`config.mk`:
```
export PLATFORM = ihp-sg13g2
export DESIGN_NAME = io_port_arbiter
export DESIGN_NICKNAME = d
export VERILOG_FILES = /design/src/rtl/io_arb_pkg.sv /design/src/rtl/io_port_arbiter_rr_arbiter.sv /design/src/rtl/io_port_arbiter.sv
export SDC_FILE = /design/constraint.sdc
export NUM_CORES = 1
export LEC_CHECK = 0
export ABC_AREA = 0
export BUFFER_PORTS_ARGS = -buffer_cell sg13g2_buf_4
export CORE_AREA = 18 18 122 125
export DETAILED_ROUTE_END_ITERATION = 8
export DIE_AREA = 0 0 140 143
export PLACE_DENSITY = 0.86
export SYNTH_ARGS = -nofsm -noshare
export SYNTH_HDL_FRONTEND = slang
export SYNTH_SLANG_ARGS = --single-unit
```
`constraint.sdc`:
```
create_clock -name clk -period 1.8 [get_ports clk]
set_input_delay 0.09 -clock clk [delete_from_list [all_inputs] [get_ports clk]]
set_output_delay 0.09 -clock clk [all_outputs]
set_load 0.005 [all_outputs]
```
`src/rtl/io_arb_pkg.sv`:
```
// Shared types and constants for the IO read-port arbiter.
package io_arb_pkg;

    localparam int unsigned IO_ARB_ID_W = 2;

    localparam int unsigned REQ_IN_DATA  = 0;
    localparam int unsigned REQ_WEIGHT   = 1;
    localparam int unsigned REQ_BIAS     = 2;
    localparam int unsigned REQ_OUT_DATA = 3;

    typedef enum logic {
        IDLE  = 1'b0,
        ISSUE = 1'b1
    } io_arb_state_e;

    typedef struct packed {
        logic                   valid;
        logic [IO_ARB_ID_W-1:0] id;
        logic                   last;
    } io_tag_t;

endpackage

```
`src/rtl/io_port_arbiter_rr_arbiter.sv`:
```
// Combinational round-robin grant: search starts one past the pointer and wraps.
module rr_arbiter #(
    parameter int unsigned N  = 4,
    parameter int unsigned IW = 2
) (
    input  logic [N-1:0]  i_req,
    input  logic [IW-1:0] i_ptr,
    output logic [N-1:0]  o_gnt,
    output logic [IW-1:0] o_idx,
    output logic          o_any
);

    always_comb begin
        int unsigned j;
        o_gnt = '0;
        o_idx = '0;
        o_any = 1'b0;
        j     = 0;
        for (int unsigned off = 1; off <= N; off++) begin
            j = (32'(i_ptr) + off) % N;
            if (!o_any && i_req[IW'(j)]) begin
                o_any          = 1'b1;
                o_idx          = IW'(j);
                o_gnt[IW'(j)]  = 1'b1;
            end
        end
    end

endmodule

```
`src/rtl/io_port_arbiter.sv`:
```
// Shares the IO memory read port between burst requesters and routes returned words back.
// Optional IO_ARB_STRICT_PRIO_EN: requester 0 preempts the round-robin among the others.
module io_port_arbiter
    import io_arb_pkg::*;
#(
    parameter int unsigned IO_DATA_WIDTH  = 32,
    parameter int unsigned IO_ADDR_WIDTH  = 16,
    parameter int unsigned NUM_REQ        = 4,
    parameter int unsigned MAX_BURST      = 16,
    parameter int unsigned MEM_RD_LATENCY = 2,
    localparam int unsigned BW            = $clog2(MAX_BURST + 1)
) (
    input  logic                             clk,
    input  logic                             rstn,
    input  logic [NUM_REQ-1:0]               req_valid,
    output logic [NUM_REQ-1:0]               req_ready,
    input  logic [NUM_REQ*IO_ADDR_WIDTH-1:0] req_addr,
    input  logic [NUM_REQ*BW-1:0]            req_len,
    output logic                             mem_req_valid,
    output logic [IO_ADDR_WIDTH-1:0]         mem_req_addr,
    input  logic [IO_DATA_WIDTH-1:0]         mem_rdata,
    output logic [NUM_REQ-1:0]               rsp_valid,
    output logic [IO_DATA_WIDTH-1:0]         rsp_data,
    output logic                             rsp_last,
    output logic                             busy
);

    io_arb_state_e          r_state;
    logic [IO_ARB_ID_W-1:0] r_ptr;
    logic [IO_ARB_ID_W-1:0] r_id;
    logic [IO_ADDR_WIDTH-1:0] r_addr;
    logic [BW-1:0]          r_rem;
    io_tag_t                r_tag [MEM_RD_LATENCY];

    logic [NUM_REQ-1:0]       w_arb_req;
    logic [NUM_REQ-1:0]       w_gnt;
    logic [IO_ARB_ID_W-1:0]   w_gnt_idx;
    logic                     w_gnt_any;
    logic                     w_hs;
    logic [IO_ADDR_WIDTH-1:0] w_addr_arr [NUM_REQ];
    logic [BW-1:0]            w_len_arr  [NUM_REQ];
    logic [IO_ADDR_WIDTH-1:0] w_addr_sel;
    logic [BW-1:0]            w_len_sel;
    logic [BW-1:0]            w_len_clamped;
    io_tag_t                  w_tag_in;
    io_tag_t                  w_out;
    logic                     w_tag_any;

`ifdef IO_ARB_STRICT_PRIO_EN
    assign w_arb_req = req_valid[REQ_IN_DATA] ? (NUM_REQ'(1) << REQ_IN_DATA) : req_valid;
`else
    assign w_arb_req = req_valid;
`endif

    rr_arbiter #(
        .N  (NUM_REQ),
        .IW (IO_ARB_ID_W)
    ) u_rr (
        .i_req (w_arb_req),
        .i_ptr (r_ptr),
        .o_gnt (w_gnt),
        .o_idx (w_gnt_idx),
        .o_any (w_gnt_any)
    );

    always_comb begin
        for (int unsigned i = 0; i < NUM_REQ; i++) begin
            w_addr_arr[i] = req_addr[i*IO_ADDR_WIDTH +: IO_ADDR_WIDTH];
            w_len_arr[i]  = req_len[i*BW +: BW];
        end
    end

    assign w_addr_sel    = w_addr_arr[w_gnt_idx];
    assign w_len_sel     = w_len_arr[w_gnt_idx];
    assign w_len_clamped = (w_len_sel > BW'(MAX_BURST)) ? BW'(MAX_BURST) : w_len_sel;

    assign w_hs      = (r_state == IDLE) && w_gnt_any;
    assign req_ready = (rstn && r_state == IDLE) ? w_gnt : '0;

    // Tag entering the latency pipeline for the beat issued this cycle
    always_comb begin
        w_tag_in       = '0;
        w_tag_in.valid = (r_state == ISSUE);
        w_tag_in.id    = r_id;
        w_tag_in.last  = (r_state == ISSUE) && (r_rem == BW'(1));
    end

    always_ff @(posedge clk) begin
        if (!rstn) begin
            r_state <= IDLE;
            r_ptr   <= IO_ARB_ID_W'(NUM_REQ - 1);
            r_id    <= '0;
            r_addr  <= '0;
            r_rem   <= '0;
            for (int unsigned i = 0; i < MEM_RD_LATENCY; i++) begin
                r_tag[i] <= '0;
            end
        end else begin
            r_tag[0] <= w_tag_in;
            for (int unsigned i = 1; i < MEM_RD_LATENCY; i++) begin
                r_tag[i] <= r_tag[i-1];
            end
            case (r_state)
                IDLE: begin
                    if (w_hs) begin
                        r_ptr  <= w_gnt_idx;
                        r_id   <= w_gnt_idx;
                        r_addr <= w_addr_sel;
                        r_rem  <= w_len_clamped;
                        if (w_len_clamped != '0) begin
                            r_state <= ISSUE;
                        end
                    end
                end
                ISSUE: begin
                    r_addr <= r_addr + IO_ADDR_WIDTH'(1);
                    r_rem  <= r_rem - BW'(1);
                    if (r_rem == BW'(1)) begin
                        r_state <= IDLE;
                    end
                end
                default: r_state <= IDLE;
            endcase
        end
    end

    assign mem_req_valid = (r_state == ISSUE);
    assign mem_req_addr  = r_addr;

    always_comb begin
        w_tag_any = 1'b0;
        for (int unsigned i = 0; i < MEM_RD_LATENCY; i++) begin
            w_tag_any = w_tag_any | r_tag[i].valid;
        end
    end

    assign busy = (r_state == ISSUE) || w_tag_any;

    // Pipeline head lines up with the word memory returns this cycle
    assign w_out     = r_tag[MEM_RD_LATENCY-1];
    assign rsp_valid = w_out.valid ? (NUM_REQ'(1) << w_out.id) : '0;
    assign rsp_data  = w_out.valid ? mem_rdata : '0;
    assign rsp_last  = w_out.valid && w_out.last;

endmodule

```
# After elaboration in Yosys (flattened, before gate mapping)
# Memories as Yosys holds them, arrays and structs flattened.
# Cells that the tools add are included.
# classes
add_sub_neg,6
n_lt_le_gt_ge,10
eq_ne,2
n_shift,1
muxes,50
n_bitwise,8
reduce_logical,17
# op_table
op,n
16-bit two-way mux,3
16-bit binary-select mux with 2-bit select,1
32-bit two-way mux,1
4-bit two-way mux,8
16-bit one-hot mux with 2 select lines,1
5-bit two-way mux,4
1-bit two-way mux,17
16-bit by 1-bit adder with 16-bit output (second input constant),1
2-bit by 3-bit less-than comparator with 1-bit output (second input constant),4
4-bit OR,3
1-bit logical AND,11
5-bit binary-select mux with 2-bit select,1
5-bit one-hot mux with 2 select lines,1
1-bit binary-select mux with 2-bit select,4
1-bit demux with 2-bit select,4
2-bit by 1-bit greater-or-equal comparator with 1-bit output (second input constant),4
2-bit two-way mux,4
5-bit by 1-bit equality test with 1-bit output (second input constant),1
5-bit greater-than comparator (second input constant),1
5-bit nonzero test,1
5-bit by 1-bit subtractor with 5-bit output (second input constant),1
2-bit by 1-bit adder with 2-bit output (second input constant),2
2-bit adder (second input constant),2
1-bit by 2-bit left shift with 4-bit output (first input constant),1
9 further kinds,13
# totals
reg_bits,26
ramBits,8
in_bits,122
out_inout_bits,59
wordCells,100
memories,1
# memory_table
memory,words,word_bits,rd,rd_clocked_by_memory_dff,wr,line_no,text
r_tag,2,4,2,0,2,io_port_arbiter.sv:33,io_tag_t r_tag [MEM_RD_LATENCY];

# Depth between registers and ports, before layout
# Gate-level depths: netlist (run 1).
# logic_depth
ltp_word,23
depth_mapped,9
depth_no_buf,6

# By module
# A second synthesis (run 1) with hierarchy kept.
# hier_totals
cells_unflattened,312
hier_area_um2,5000.2
# modules_own_cells
mod,instances,cells_each,area_per_inst_um2,seq_area_each_um2
io_port_arbiter,1,278,4641.0,1665.6
rr_arbiter,1,34,359.2,0.0

# Worst setup path before layout (run 1)
# No wires, ideal clock.
# synth_timing
path_type,flip-flop to flip-flop
start,register r_ptr[0]
end,"register r_addr[8], in the netlist mem_req_addr[8]"
setup_ps,124
arrival_ps,1195
t_required_ps,1676
path_slack_ps,481
path_stages_with_launch,9
n_path_buf,2
synth_period_minus_slack_ps,1319
path_cell_list,dfrbpq_1 > nand2b_1 > a21o_1 > nand3_1 > buf_2 > buf_4 > mux4_1 > a221oi_1 > nor2_1
# synth_between
elab_chain_cells,19
elab_cells_between_ends,34
classes_between,4 x add/sub; 1 x eq/ne; 21 x mux; 1 x bitwise; 7 x reduce/logical
# synth_lines
item,line_no,text
from (decl),io_port_arbiter.sv:29,logic [IO_ARB_ID_W-1:0] r_ptr;
from (signal assigned),io_port_arbiter.sv:91,r_ptr <= IO_ARB_ID_W'(NUM_REQ - 1);
from (signal assigned),io_port_arbiter.sv:106,r_ptr <= w_gnt_idx;
2-bit by 1-bit adder with 2-bit output,io_port_arbiter_rr_arbiter.sv:20,j = (32'(i_ptr) + off) % N;
1-bit binary-select mux with 2-bit select,io_port_arbiter_rr_arbiter.sv:21,if (!o_any && i_req[IW'(j)]) begin
1-bit two-way mux (not written as such),io_port_arbiter_rr_arbiter.sv:21,
1-bit two-way mux,io_port_arbiter_rr_arbiter.sv:21,
1-bit zero test,io_port_arbiter_rr_arbiter.sv:21,
1-bit logical AND,io_port_arbiter_rr_arbiter.sv:21,
1-bit two-way mux,io_port_arbiter_rr_arbiter.sv:21,
1-bit zero test,io_port_arbiter_rr_arbiter.sv:21,
[2 not listed],--,
1-bit zero test,io_port_arbiter_rr_arbiter.sv:21,
1-bit logical AND,io_port_arbiter_rr_arbiter.sv:21,
2-bit two-way mux,io_port_arbiter_rr_arbiter.sv:21,
2-bit inverter with 3-bit output (not written as such),io_port_arbiter.sv:73,assign w_addr_sel = w_addr_arr[w_gnt_idx];
16-bit binary-select mux with 2-bit select,io_port_arbiter.sv:73,
16-bit two-way mux (not written as such) (2 in series),io_port_arbiter.sv:73,
16-bit two-way mux,io_port_arbiter.sv:105,if (w_hs) begin
16-bit one-hot mux with 2 select lines,io_port_arbiter.sv:103,case (r_state)
to (signal assigned),io_port_arbiter.sv:108,r_addr <= w_addr_sel;
to (signal assigned),io_port_arbiter.sv:116,r_addr <= r_addr + IO_ADDR_WIDTH'(1);
to (decl),io_port_arbiter.sv:31,logic [IO_ADDR_WIDTH-1:0] r_addr;
# Several ways; a longest one is shown, not always the timed one. The select of a mux whose other input is x is not followed.
# A chain may end at the register's enable or synchronous reset.

# Worst setup path after layout (run 1)
# layout_timing
start,register r_ptr[0]
end,"register r_state, in the netlist mem_req_valid"
# layout_between
elab_chain_cells,23
elab_cells_between_ends,37
classes_between,4 x add/sub; 1 x order compare; 23 x mux; 1 x bitwise; 8 x reduce/logical
# layout_lines
item,line_no,text
2-bit by 1-bit adder with 2-bit output,io_port_arbiter_rr_arbiter.sv:20,
1-bit binary-select mux with 2-bit select,io_port_arbiter_rr_arbiter.sv:21,
1-bit two-way mux (not written as such),io_port_arbiter_rr_arbiter.sv:21,
1-bit two-way mux,io_port_arbiter_rr_arbiter.sv:21,
1-bit zero test,io_port_arbiter_rr_arbiter.sv:21,
1-bit logical AND,io_port_arbiter_rr_arbiter.sv:21,
1-bit two-way mux,io_port_arbiter_rr_arbiter.sv:21,
1-bit zero test,io_port_arbiter_rr_arbiter.sv:21,
[6 not listed],--,
5-bit binary-select mux with 2-bit select,io_port_arbiter.sv:74,assign w_len_sel = w_len_arr[w_gnt_idx];
5-bit two-way mux (not written as such) (2 in series),io_port_arbiter.sv:74,
5-bit greater-than comparator,io_port_arbiter.sv:75,assign w_len_clamped = (w_len_sel > BW'(MAX_BURST)) ? BW'(MAX_BURST) : w_len_sel;
5-bit two-way mux,io_port_arbiter.sv:75,
5-bit nonzero test,io_port_arbiter.sv:110,if (w_len_clamped != '0) begin
1-bit two-way mux,io_port_arbiter.sv:110,
1-bit two-way mux (*),io_port_arbiter.sv:105,
1-bit one-hot mux with 2 select lines (*),io_port_arbiter.sv:103,
to (signal assigned),io_port_arbiter.sv:111,r_state <= ISSUE;
to (signal assigned),io_port_arbiter.sv:119,r_state <= IDLE;
to (signal assigned),io_port_arbiter.sv:122,default: r_state <= IDLE;
to (decl),io_port_arbiter.sv:28,io_arb_state_e r_state;
# Every way passes the cells marked *; elsewhere a longest branch is shown, timed or not. The select of a mux whose other input is x is not followed.

==> run summary, run 1 <==
Status = complete, no violations
Sequential standard cell area = 1670 um^2
Crit-path cells = nand2b_1 > a21o_1 > nand3_1 > buf_1 > buf_1 > mux4_1 > nor3_1 > a21oi_1
Largest cells by area after synthesis = dfrbpq_1 35%, mux4_1 18%, and2_1 9.0%
Count of final hold-check violations = 0
Antenna diode count = 0
Antenna violations before repair = 0
Slowest stage delay, CP = 0.30 ns
Pins Over Slew Limit = 0
Top Ports = 181
Slowest CP cell = buf_1
Drt via density = 5.47
Vias post-DR = 2950
Post-Synthesis Cells = 302
Post-CTS setup buffers = 0
Clock Latency Late Sink = 0.22 ns
Worst-Margin Slew = 0.450 ns
Critical path startpoint category = flop
DRT Pass-1 Iters = 4
Global route total overflow = 0
PostCTS Resize Cnt = 0
PwrDens = 291 nW/um^2
Post-Syn Area = 4760 um^2
Gr busiest metal = Metal2
Distinct cell type count after synthesis = 28
RSZ-0062 raised after global routing = false
# hold bufs at CTS = 0
Hold Crit Class = in2reg
Sequential area share after synthesis = 35.0%
Synth top area share = 35.0%
Placed cell area = 7640 um^2
Max-capacitance violation count = 0
Post-synth top area cell = dfrbpq_1
Setup violators final = 0
Clk slew on worst S/H paths = 0.04 ns
Crit path top cell by count = buf_1
# rows = 28
Port buffer count = 180
Final Critical Period = 1.56 ns
Final setup TNS = 0 ns
Metal2 Usage GRT = 25.0%
Drc violations = 0
Tot Pwr = 2270 uW
Clock sink count = 34
Area of the multi-input gates = 2840 um^2
DRT iter0 DRCs = 255
TritonCTS Buffers = 9
Peak Freq = 643 MHz
VDD IR max = 4520 uV
Largest net degree at the start of global routing = 9
Die area = 20000 um^2
Max_slew headroom = 82.1%
Core area = 11000 um^2
CTS tree = built
Tightest hold margin = 0.0507 ns
Tot GR Track Use = 10.1%
First-pass GRT wire length = 21800 um
Final worst clock skew = 0.00519 ns
Avg WL per Cell = 27.5 um
Die width = 140 um
Final Util = 71.1%
Tap Cells = 0
Crit Path Class = reg2reg
Root buf cell = buf_4
Post-route antenna net violation count = 0
GR Layer Usage Metal4 = 0.120%
Routability Congestion = 0.597
Max-fanout violation count = 0
Area growth from synthesis to layout = 64.0%
Final worst-path cycle share = 86.4%
WP data arrival = 1.66 ns
CP Max Fanout = 8
Req. time, crit path = 1.90 ns
Initial Util = 43.4%
Maximum buffer depth of the clock tree = 2
Worst Setup End Kind = flop
Yosys warns = 1
LEAKAGE = 0.265 uW
Final wirelength = 14800 um
Fraction of layout cells with a size suffix above 1 = 35.8%
Layout Nets = 657
Metal3 track demand over resource = 16.5%
Layout Cell Area excl Fill = 7800 um^2
FF+latch count, synth = 34
Filler cells = 529
Die Span Y = 143 um
Vias in the first global route = 2950
Syn Area/Cell = 15.8 um^2
H-tree depth = 3
R2R cell count = 8
WHS Path Cells = 3
Hpwl dp = 12800 um
## synth_stat cells (all sizes together)
cell type and number:
and2 47, nor2 39, dfrbpq 34, a21oi 25, mux4 22, buf 20, o21ai 17, nand2 15
nor3 12, nand3 11, a221oi 10, inv 10, nor2b 8, and3 5, and4 5, nand2b 5
nand4 4, or2 4, a21o 3, nor4 2, a22oi 1, or3 1, tiehi 1, xor2 1
## area by class of cell
cell class                      count  share of cell area, %
Clock buffer                        9                   1.67
Clock inverter                      6                  0.419
Inverter                           10                  0.698
Multi-Input combinational cell    237                   36.4
Sequential cell                    34                   21.4
Tie cell                           34                   3.16
Timing Repair Buffer              209                   36.3
## worst paths after layout
path                          start                       endpoint  slack (ns)
max           r_ptr[0]$_SDFFE_PN1P_       mem_req_valid$_SDFF_PN0_        0.24
min                            rstn  mem_req_addr[12]$_SDFFE_PN0P_        0.05
max reg2reg   r_ptr[0]$_SDFFE_PN1P_       mem_req_valid$_SDFF_PN0_        0.24
min reg2reg  r_tag[0][0]$_SDFF_PN0_         r_tag[0][4]$_SDFF_PN0_        0.26
## flip-flops by register name (all words and copies together), names as in the netlist
| register | cells |
|---|---|
| r_tag | 8 |
| mem_req_valid | 1 |
| mem_req_addr | 16 |
| r_rem | 5 |
| r_id | 2 |
| r_ptr | 2 |
## through the flow
step           setup slack (ns)  instances
6_report                  0.245        539
3_3_place_gp              0.352        524
3_5_place_dp              0.253        524
2_1_floorplan             0.481        335
5_1_grt                   0.121        539
4_1_cts                   0.251        539
## report_power, final
group	total (uW)	switching [uW]	internal, uW
registers	1180	55.7	1120
clock network	384	191	193
logic	711	271	439
## worst max-delay path: cells and delay by family (launching register included)
kind,cells,cell delay [ns]
compound gates,2,0.21
flops,1,0.23
simple gates,3,0.34
mux,1,0.17
buf+inv,2,0.49
## layout by cell type (no fill, tap or decap), types with 2 or more instances in the layout
cell	count
and4_1	5
or2_1	4
a21o_1	3
nand2_1	15
nor4_1	2
dfrbpq_1	34
and3_1	5
nand3_1	11
tiehi	34
nor2_1	39
inv_1	16
nor3_2	2
a221oi_1	10
buf_1	27
nand2b_1	5
nor2b_1	8
nor3_1	10
o21ai_1	17
mux4_1	22
nand4_1	4
buf_4	190
and2_1	47
a21oi_1	25
## cell families after synthesis
kind of cell / after synthesis / synth area share [%]
flops: 34 / 35.0
xor+xnor: 1 / 0.305
buf+inv: 30 / 5.19
mux: 22 / 17.6
simple gates: 158 / 29.6
compound gates: 56 / 12.1
other cells: 1 / 0.153
## per-layer routing
metal   up-vias  wire [um]  share of wire, %
Metal1     1568          -                 -
Metal2     1290       6970                47
Metal3       92       7320                49
Metal4        0        526               3.6
Metal5        -          0                 0
Power figures use the tool's default switching activity.
==> run 2: changes to the inputs <==
PLACE_DENSITY = 0.8   (was 0.86)
==> run 2 against run 1 <==
  * Power grew 0.91%
  * Sequential share of layout area shrank 0.18 points
  * Clock-buffer cell count unchanged
  * Flip-flop and latch count stayed put
  * Sequential power about the same
  * Cell area rose by 0.84%
  * First-iteration DRC count decreased by 15%
  * Via count shrank 0.88%
  * Largest cell class is now buffers
==> run summary, run 2 (same netlist as run 1, synthesis figures left out) <==
WHS Path Cells = 3 (unchanged)
Clock Latency Late Sink = 0.23 ns (was 0.22 ns)
Final setup TNS = 0 ns (unchanged)
Largest net degree at the start of global routing = 9 (unchanged)
Clk slew on worst S/H paths = 0.04 ns (about the same)
Area growth from synthesis to layout = 65.3% (was 64.0%)
Count of final hold-check violations = 0 (unchanged)
Clock sink count = 34 (unchanged)
Worst-Margin Slew = 0.417 ns (was 0.450 ns)
Status = complete, no violations (unchanged)
Max-fanout violation count = 0 (unchanged)
Final wirelength = 14600 um (was 14800 um)
Die Span Y = 143 um (unchanged)
Fraction of layout cells with a size suffix above 1 = 36.5% (was 35.8%)
Crit Path Class = reg2reg (unchanged)
Post-route antenna net violation count = 0 (unchanged)
Final worst clock skew = 0.00883 ns (was 0.00519 ns)
Top Ports = 181 (unchanged)
Max_slew headroom = 83.4% (was 82.1%)
Die width = 140 um (unchanged)
Drc violations = 0 (unchanged)
Req. time, crit path = 1.89 ns (was 1.90 ns)
H-tree depth = 3 (unchanged)
DRT iter0 DRCs = 218 (was 255)
Vias post-DR = 2924 (was 2950)
Tot GR Track Use = 9.80% (was 10.1%)
CP Max Fanout = 7 (was 8)
First-pass GRT wire length = 21400 um (was 21800 um)
# hold bufs at CTS = 0 (unchanged)
PwrDens = 292 nW/um^2 (was 291 nW/um^2)
PostCTS Resize Cnt = 0 (unchanged)
Sequential standard cell area = 1670 um^2 (unchanged)
Post-CTS setup buffers = 0 (unchanged)
Layout Nets = 657 (unchanged)
Antenna violations before repair = 0 (unchanged)
Initial Util = 43.4% (unchanged)
Critical path startpoint category = flop (unchanged)
Maximum buffer depth of the clock tree = 2 (unchanged)
TritonCTS Buffers = 9 (unchanged)
Final worst-path cycle share = 88.6% (was 86.4%)
Hpwl dp = 12900 um (was 12800 um)
WP data arrival = 1.69 ns (was 1.66 ns)
VDD IR max = 3230 uV (was 4520 uV)
Antenna diode count = 0 (unchanged)
Pins Over Slew Limit = 0 (unchanged)
Avg WL per Cell = 27.1 um (was 27.5 um)
Peak Freq = 627 MHz (was 643 MHz)
Worst Setup End Kind = flop (unchanged)
Area of the multi-input gates = 2840 um^2 (unchanged)
Final Non-Filler Cells = 539 (unchanged)
Core area = 11000 um^2 (unchanged)
R2R cell count = 7 (was 8)
Vias in the first global route = 3017 (was 2950)
Port buffer count = 180 (unchanged)
Max-capacitance violation count = 0 (unchanged)
RSZ-0062 raised after global routing = false (unchanged)
Global route total overflow = 0 (unchanged)
Root buf cell = buf_4 (unchanged)
Tightest hold margin = 0.0523 ns (was 0.0507 ns)
Setup violators final = 0 (unchanged)
Levels on crit path = 7 (was 8)
Die area = 20000 um^2 (unchanged)
Dpl cells = 524 (unchanged)
Layout Cell Area excl Fill = 7870 um^2 (was 7800 um^2)
CTS tree = built (unchanged)
Slowest stage delay, CP = 0.35 ns (was 0.30 ns)
Crit path top cell by count = nand3_1 (was buf_1)
# rows = 28 (unchanged)
Worst path buffer plus inverter count = 1 (was 2)
Cell family with most CP delay = simple AND/OR/NAND/NOR gates (was buffers and inverters)
DRT Pass-1 Iters = 4 (unchanged)
Placed cell area = 7700 um^2 (was 7640 um^2)
Max FFs per register = 16 (unchanged)
Most frequent cells in the layout = 190 x buf_4, 47 x and2_1, 39 x nor2_1 (unchanged)
Slowest CP cell = nand3_1 (was buf_1)
Commonest non-fill, non-tap cell in the layout = buf_4 (unchanged)
Tap Cells = 0 (unchanged)
Tot Pwr = 2290 uW (was 2270 uW)
LEAKAGE = 0.260 uW (was 0.265 uW)
Filler cells = 540 (was 529)
Drt via density = 5.42 (was 5.47)
Routability Congestion = 0.596 (was 0.597)
Final Critical Period = 1.59 ns (was 1.56 ns)
Crit-path cells = nand2b_1 > a21o_1 > nand3_1 > buf_8 > mux4_1 > nand3_1 > a21oi_1 (was nand2b_1 > a21o_1 > nand3_1 > buf_1 > buf_1 > mux4_1 > nor3_1 > a21oi_1)
Hold Crit Class = in2reg (unchanged)
run 2: path summary, 6_finish.rpt:
path / from / to / slack (ns)
hold / removal: rstn / r_rem[4]$_SDFFE_PN0P_ / 0.05
setup reg to reg: r_ptr[0]$_SDFFE_PN1P_ / r_rem[3]$_SDFFE_PN0P_ / 0.21
hold reg to reg: r_tag[0][1]$_SDFF_PN0_ / r_tag[0][5]$_SDFF_PN0_ / 0.27
setup / recovery: r_ptr[0]$_SDFFE_PN1P_ / r_rem[3]$_SDFFE_PN0P_ / 0.21
run 2: cell type report:
cell class	instances	share of cell area, %
timing repair buffer	209	36.8
clock buffer	9	1.66
sequential	34	21.2
multi-input combinational	237	36.1
inverter	10	0.692
tie	34	3.14
clock inverter	6	0.415
run 2: where the power goes:
part / internal [uW] / total [uW] / switching [uW]
Clock: 193 / 385 / 191
Sequential: 1120 / 1180 / 55.2
Combinational: 458 / 732 / 274
run 2: through the flow:
step	util, %	worst slack, ns
finish	71.7	0.205
global route	71.7	0.103
CTS	71.7	0.205
detailed placement	70.2	0.219
global placement	70.2	0.293
floorplan	-	0.481
run 2: worst register-to-register path, stage delays in order (launching register included):
cell      delay (ns)
dfrbpq_1        0.24
nand2b_1        0.12
a21o_1          0.12
nand3_1         0.35
buf_8           0.20
mux4_1          0.26
nand3_1         0.11
a21oi_1         0.08
run 2: layer usage:
| layer | part of all wire, % | GRT usage [%] | up-vias | routed length [um] |
|---|---|---|---|---|
| Metal4 | 2.5 | 0.0723 | 0 | 364 |
| Metal2 | 54 | 26.1 | 1280 | 7960 |
| Metal5 | 0 | 0 | - | 0 |
| Metal1 | - | - | 1566 | - |
| Metal3 | 43 | 14.6 | 78 | 6280 |
==> run 3: changes to the inputs <==
CORE_AREA = 22 22 126 129   (was 18 18 122 125)
DIE_AREA = 0 0 148 151   (was 0 0 140 143)
clock period = 2 ns   (was 1.8 ns; I/O delays follow)
==> run 3 against run 2 <==
  * Non-clock buffer count decreased by 2
  * Largest cell class unchanged
  * Power decreased by 11%
  * Critical endpoint is now r_rem[4]$_SDFFE_PN0P_
  * Maximum frequency rose by 1.8%
  * Die area up 12%
==> run summary, run 3 (same netlist as run 1, synthesis figures left out) <==
Setup violators final = 0 (unchanged)
H-tree depth = 3 (unchanged)
Commonest non-fill, non-tap cell in the layout = buf_4 (unchanged)
Worst R2R Start = r_ptr[0]$_SDFFE_PN1P_ (unchanged)
VDD IR max = 2730 uV (was 3230 uV)
Tightest hold margin = 0.0543 ns (was 0.0523 ns)
Global route total overflow = 0 (unchanged)
TritonCTS Buffers = 9 (unchanged)
Antenna violations before repair = 0 (unchanged)
Max_slew headroom = 83.5% (was 83.4%)
Routability Congestion = 0.619 (was 0.596)
Die width = 148 um (was 140 um)
Hpwl dp = 13500 um (was 12900 um)
Root buf cell = buf_4 (unchanged)
Clock Latency Late Sink = 0.23 ns (about the same)
R2R Path End = r_rem[4]$_SDFFE_PN0P_ (was r_rem[3]$_SDFFE_PN0P_)
Status = complete, no violations (unchanged)
Clock sink count = 34 (unchanged)
Final setup TNS = 0 ns (unchanged)
Antenna diode count = 0 (unchanged)
PwrDens = 263 nW/um^2 (was 292 nW/um^2)
DRT Pass-1 Iters = 4 (unchanged)
Vias in the first global route = 3087 (was 3017)
Vias post-DR = 2958 (was 2924)
CP Max Fanout = 8 (was 7)
Layout Cell Area excl Fill = 7810 um^2 (was 7870 um^2)
Max FFs per register = 16 (unchanged)
Max-capacitance violation count = 0 (unchanged)
Initial Util = 43.4% (unchanged)
Pins Over Slew Limit = 0 (unchanged)
Drc violations = 0 (unchanged)
Peak Freq = 638 MHz (was 627 MHz)
Fraction of layout cells with a size suffix above 1 = 36.7% (was 36.5%)
Die Span Y = 151 um (was 143 um)
DRT iter0 DRCs = 234 (was 218)
Crit Path Class = reg2reg (unchanged)
Filler cells = 527 (was 540)
Post-CTS setup buffers = 0 (unchanged)
Top Ports = 181 (unchanged)
Avg WL per Cell = 28.6 um (was 27.1 um)
Layout Nets = 655 (was 657)
Worst-Margin Slew = 0.415 ns (was 0.417 ns)
CP Capture Point = r_rem[4]$_SDFFE_PN0P_ (was r_rem[3]$_SDFFE_PN0P_)
Max-fanout violation count = 0 (unchanged)
WP data arrival = 1.65 ns (was 1.69 ns)
R2R cell count = 6 (was 7)
# rows = 28 (unchanged)
Placed cell area = 7640 um^2 (was 7700 um^2)
Post-route antenna net violation count = 0 (unchanged)
Tap Cells = 0 (unchanged)
LEAKAGE = 0.267 uW (was 0.260 uW)
Final Critical Period = 1.57 ns (was 1.59 ns)
Req. time, crit path = 2.09 ns (was 1.89 ns)
Tot Pwr = 2050 uW (was 2290 uW)
CTS tree = built (unchanged)
Largest net degree at the start of global routing = 9 (unchanged)
Crit. Startpoint = r_ptr[0]$_SDFFE_PN1P_ (unchanged)
RSZ-0062 raised after global routing = false (unchanged)
Area growth from synthesis to layout = 64.1% (was 65.3%)
Final worst-path cycle share = 78.3% (was 88.6%)
Port buffer count = 180 (unchanged)
Reg2Reg Setup Slack = 0.43 ns (was 0.21 ns)
PostCTS Resize Cnt = 0 (unchanged)
Drt via density = 5.51 (was 5.42)
Hold Crit Class = in2reg (unchanged)
Maximum buffer depth of the clock tree = 2 (unchanged)
Tot GR Track Use = 9.33% (was 9.80%)
First-pass GRT wire length = 22600 um (was 21400 um)
Final wirelength = 15300 um (was 14600 um)
Core area = 11000 um^2 (unchanged)
Clk slew on worst S/H paths = 0.04 ns (about the same)
Worst Setup End Kind = flop (unchanged)
Count of final hold-check violations = 0 (unchanged)
Critical path startpoint category = flop (unchanged)
Final Util = 71.1% (was 71.7%)
Die area = 22300 um^2 (was 20000 um^2)
# hold bufs at CTS = 0 (unchanged)
Most frequent cells in the layout = 190 x buf_4, 47 x and2_1, 39 x nor2_1 (unchanged)
Final worst clock skew = 0.00950 ns (was 0.00883 ns)
-- run 3: worst min-delay path by stage --
stage | from | end | slack, ns | cells after the start
after floorplan | rstn | mem_req_addr[5]$_SDFFE_PN0P_ | 0.18 | 2
after global placement | r_tag[0][2]$_SDFF_PN0_ | r_tag[0][6]$_SDFF_PN0_ | 0.25 | 1
after detailed placement | r_tag[0][1]$_SDFF_PN0_ | r_tag[0][5]$_SDFF_PN0_ | 0.25 | 1
after CTS | rstn | mem_req_addr[5]$_SDFFE_PN0P_ | 0.05 | 3
after global routing | rstn | mem_req_addr[13]$_SDFFE_PN0P_ | 0.05 | 2
final | rstn | mem_req_addr[5]$_SDFFE_PN0P_ | 0.05 | 3
-- run 3: where the power goes --
part / internal (uW) / switching (uW)
clock network: 174 / 173
logic: 400 / 244
registers: 1010 / 52.1
total: 1580 / 469
-- run 3: area by class of cell --
class | count | area [um^2] | share of cell area, %
repair buffers | 207 | 2840 | 36.4
flip-flops and latches | 34 | 1670 | 21.3
clock buffers | 9 | 131 | 1.67
inverters | 10 | 54.4 | 0.697
tie cells | 34 | 247 | 3.16
clock inverters | 6 | 32.7 | 0.418
multi-input cells | 237 | 2840 | 36.3
-- run 3: layer usage --
layer / up-vias / wire length (um) / track usage, %
Metal5: - / 0 / 0
Metal1: 1565 / - / -
Metal3: 80 / 7060 / 14.6
Metal4: 0 / 355 / 0.0429
Metal2: 1313 / 7930 / 24.0
-- run 3: critical path, cell delays in order (launching register included) --
cell and delay, ns:
dfrbpq_1 0.23, nor2b_1 0.13, nor2_1 0.07, nor3_2 0.35, buf_2 0.26, mux4_1 0.23
a221oi_1 0.17
-- run 3: metrics by stage --
step,instances,worst slack (ns)
after floorplan,335,0.681
final,537,0.434
after global routing,537,0.296
after detailed placement,522,0.422
after global placement,522,0.484
after CTS,537,0.408
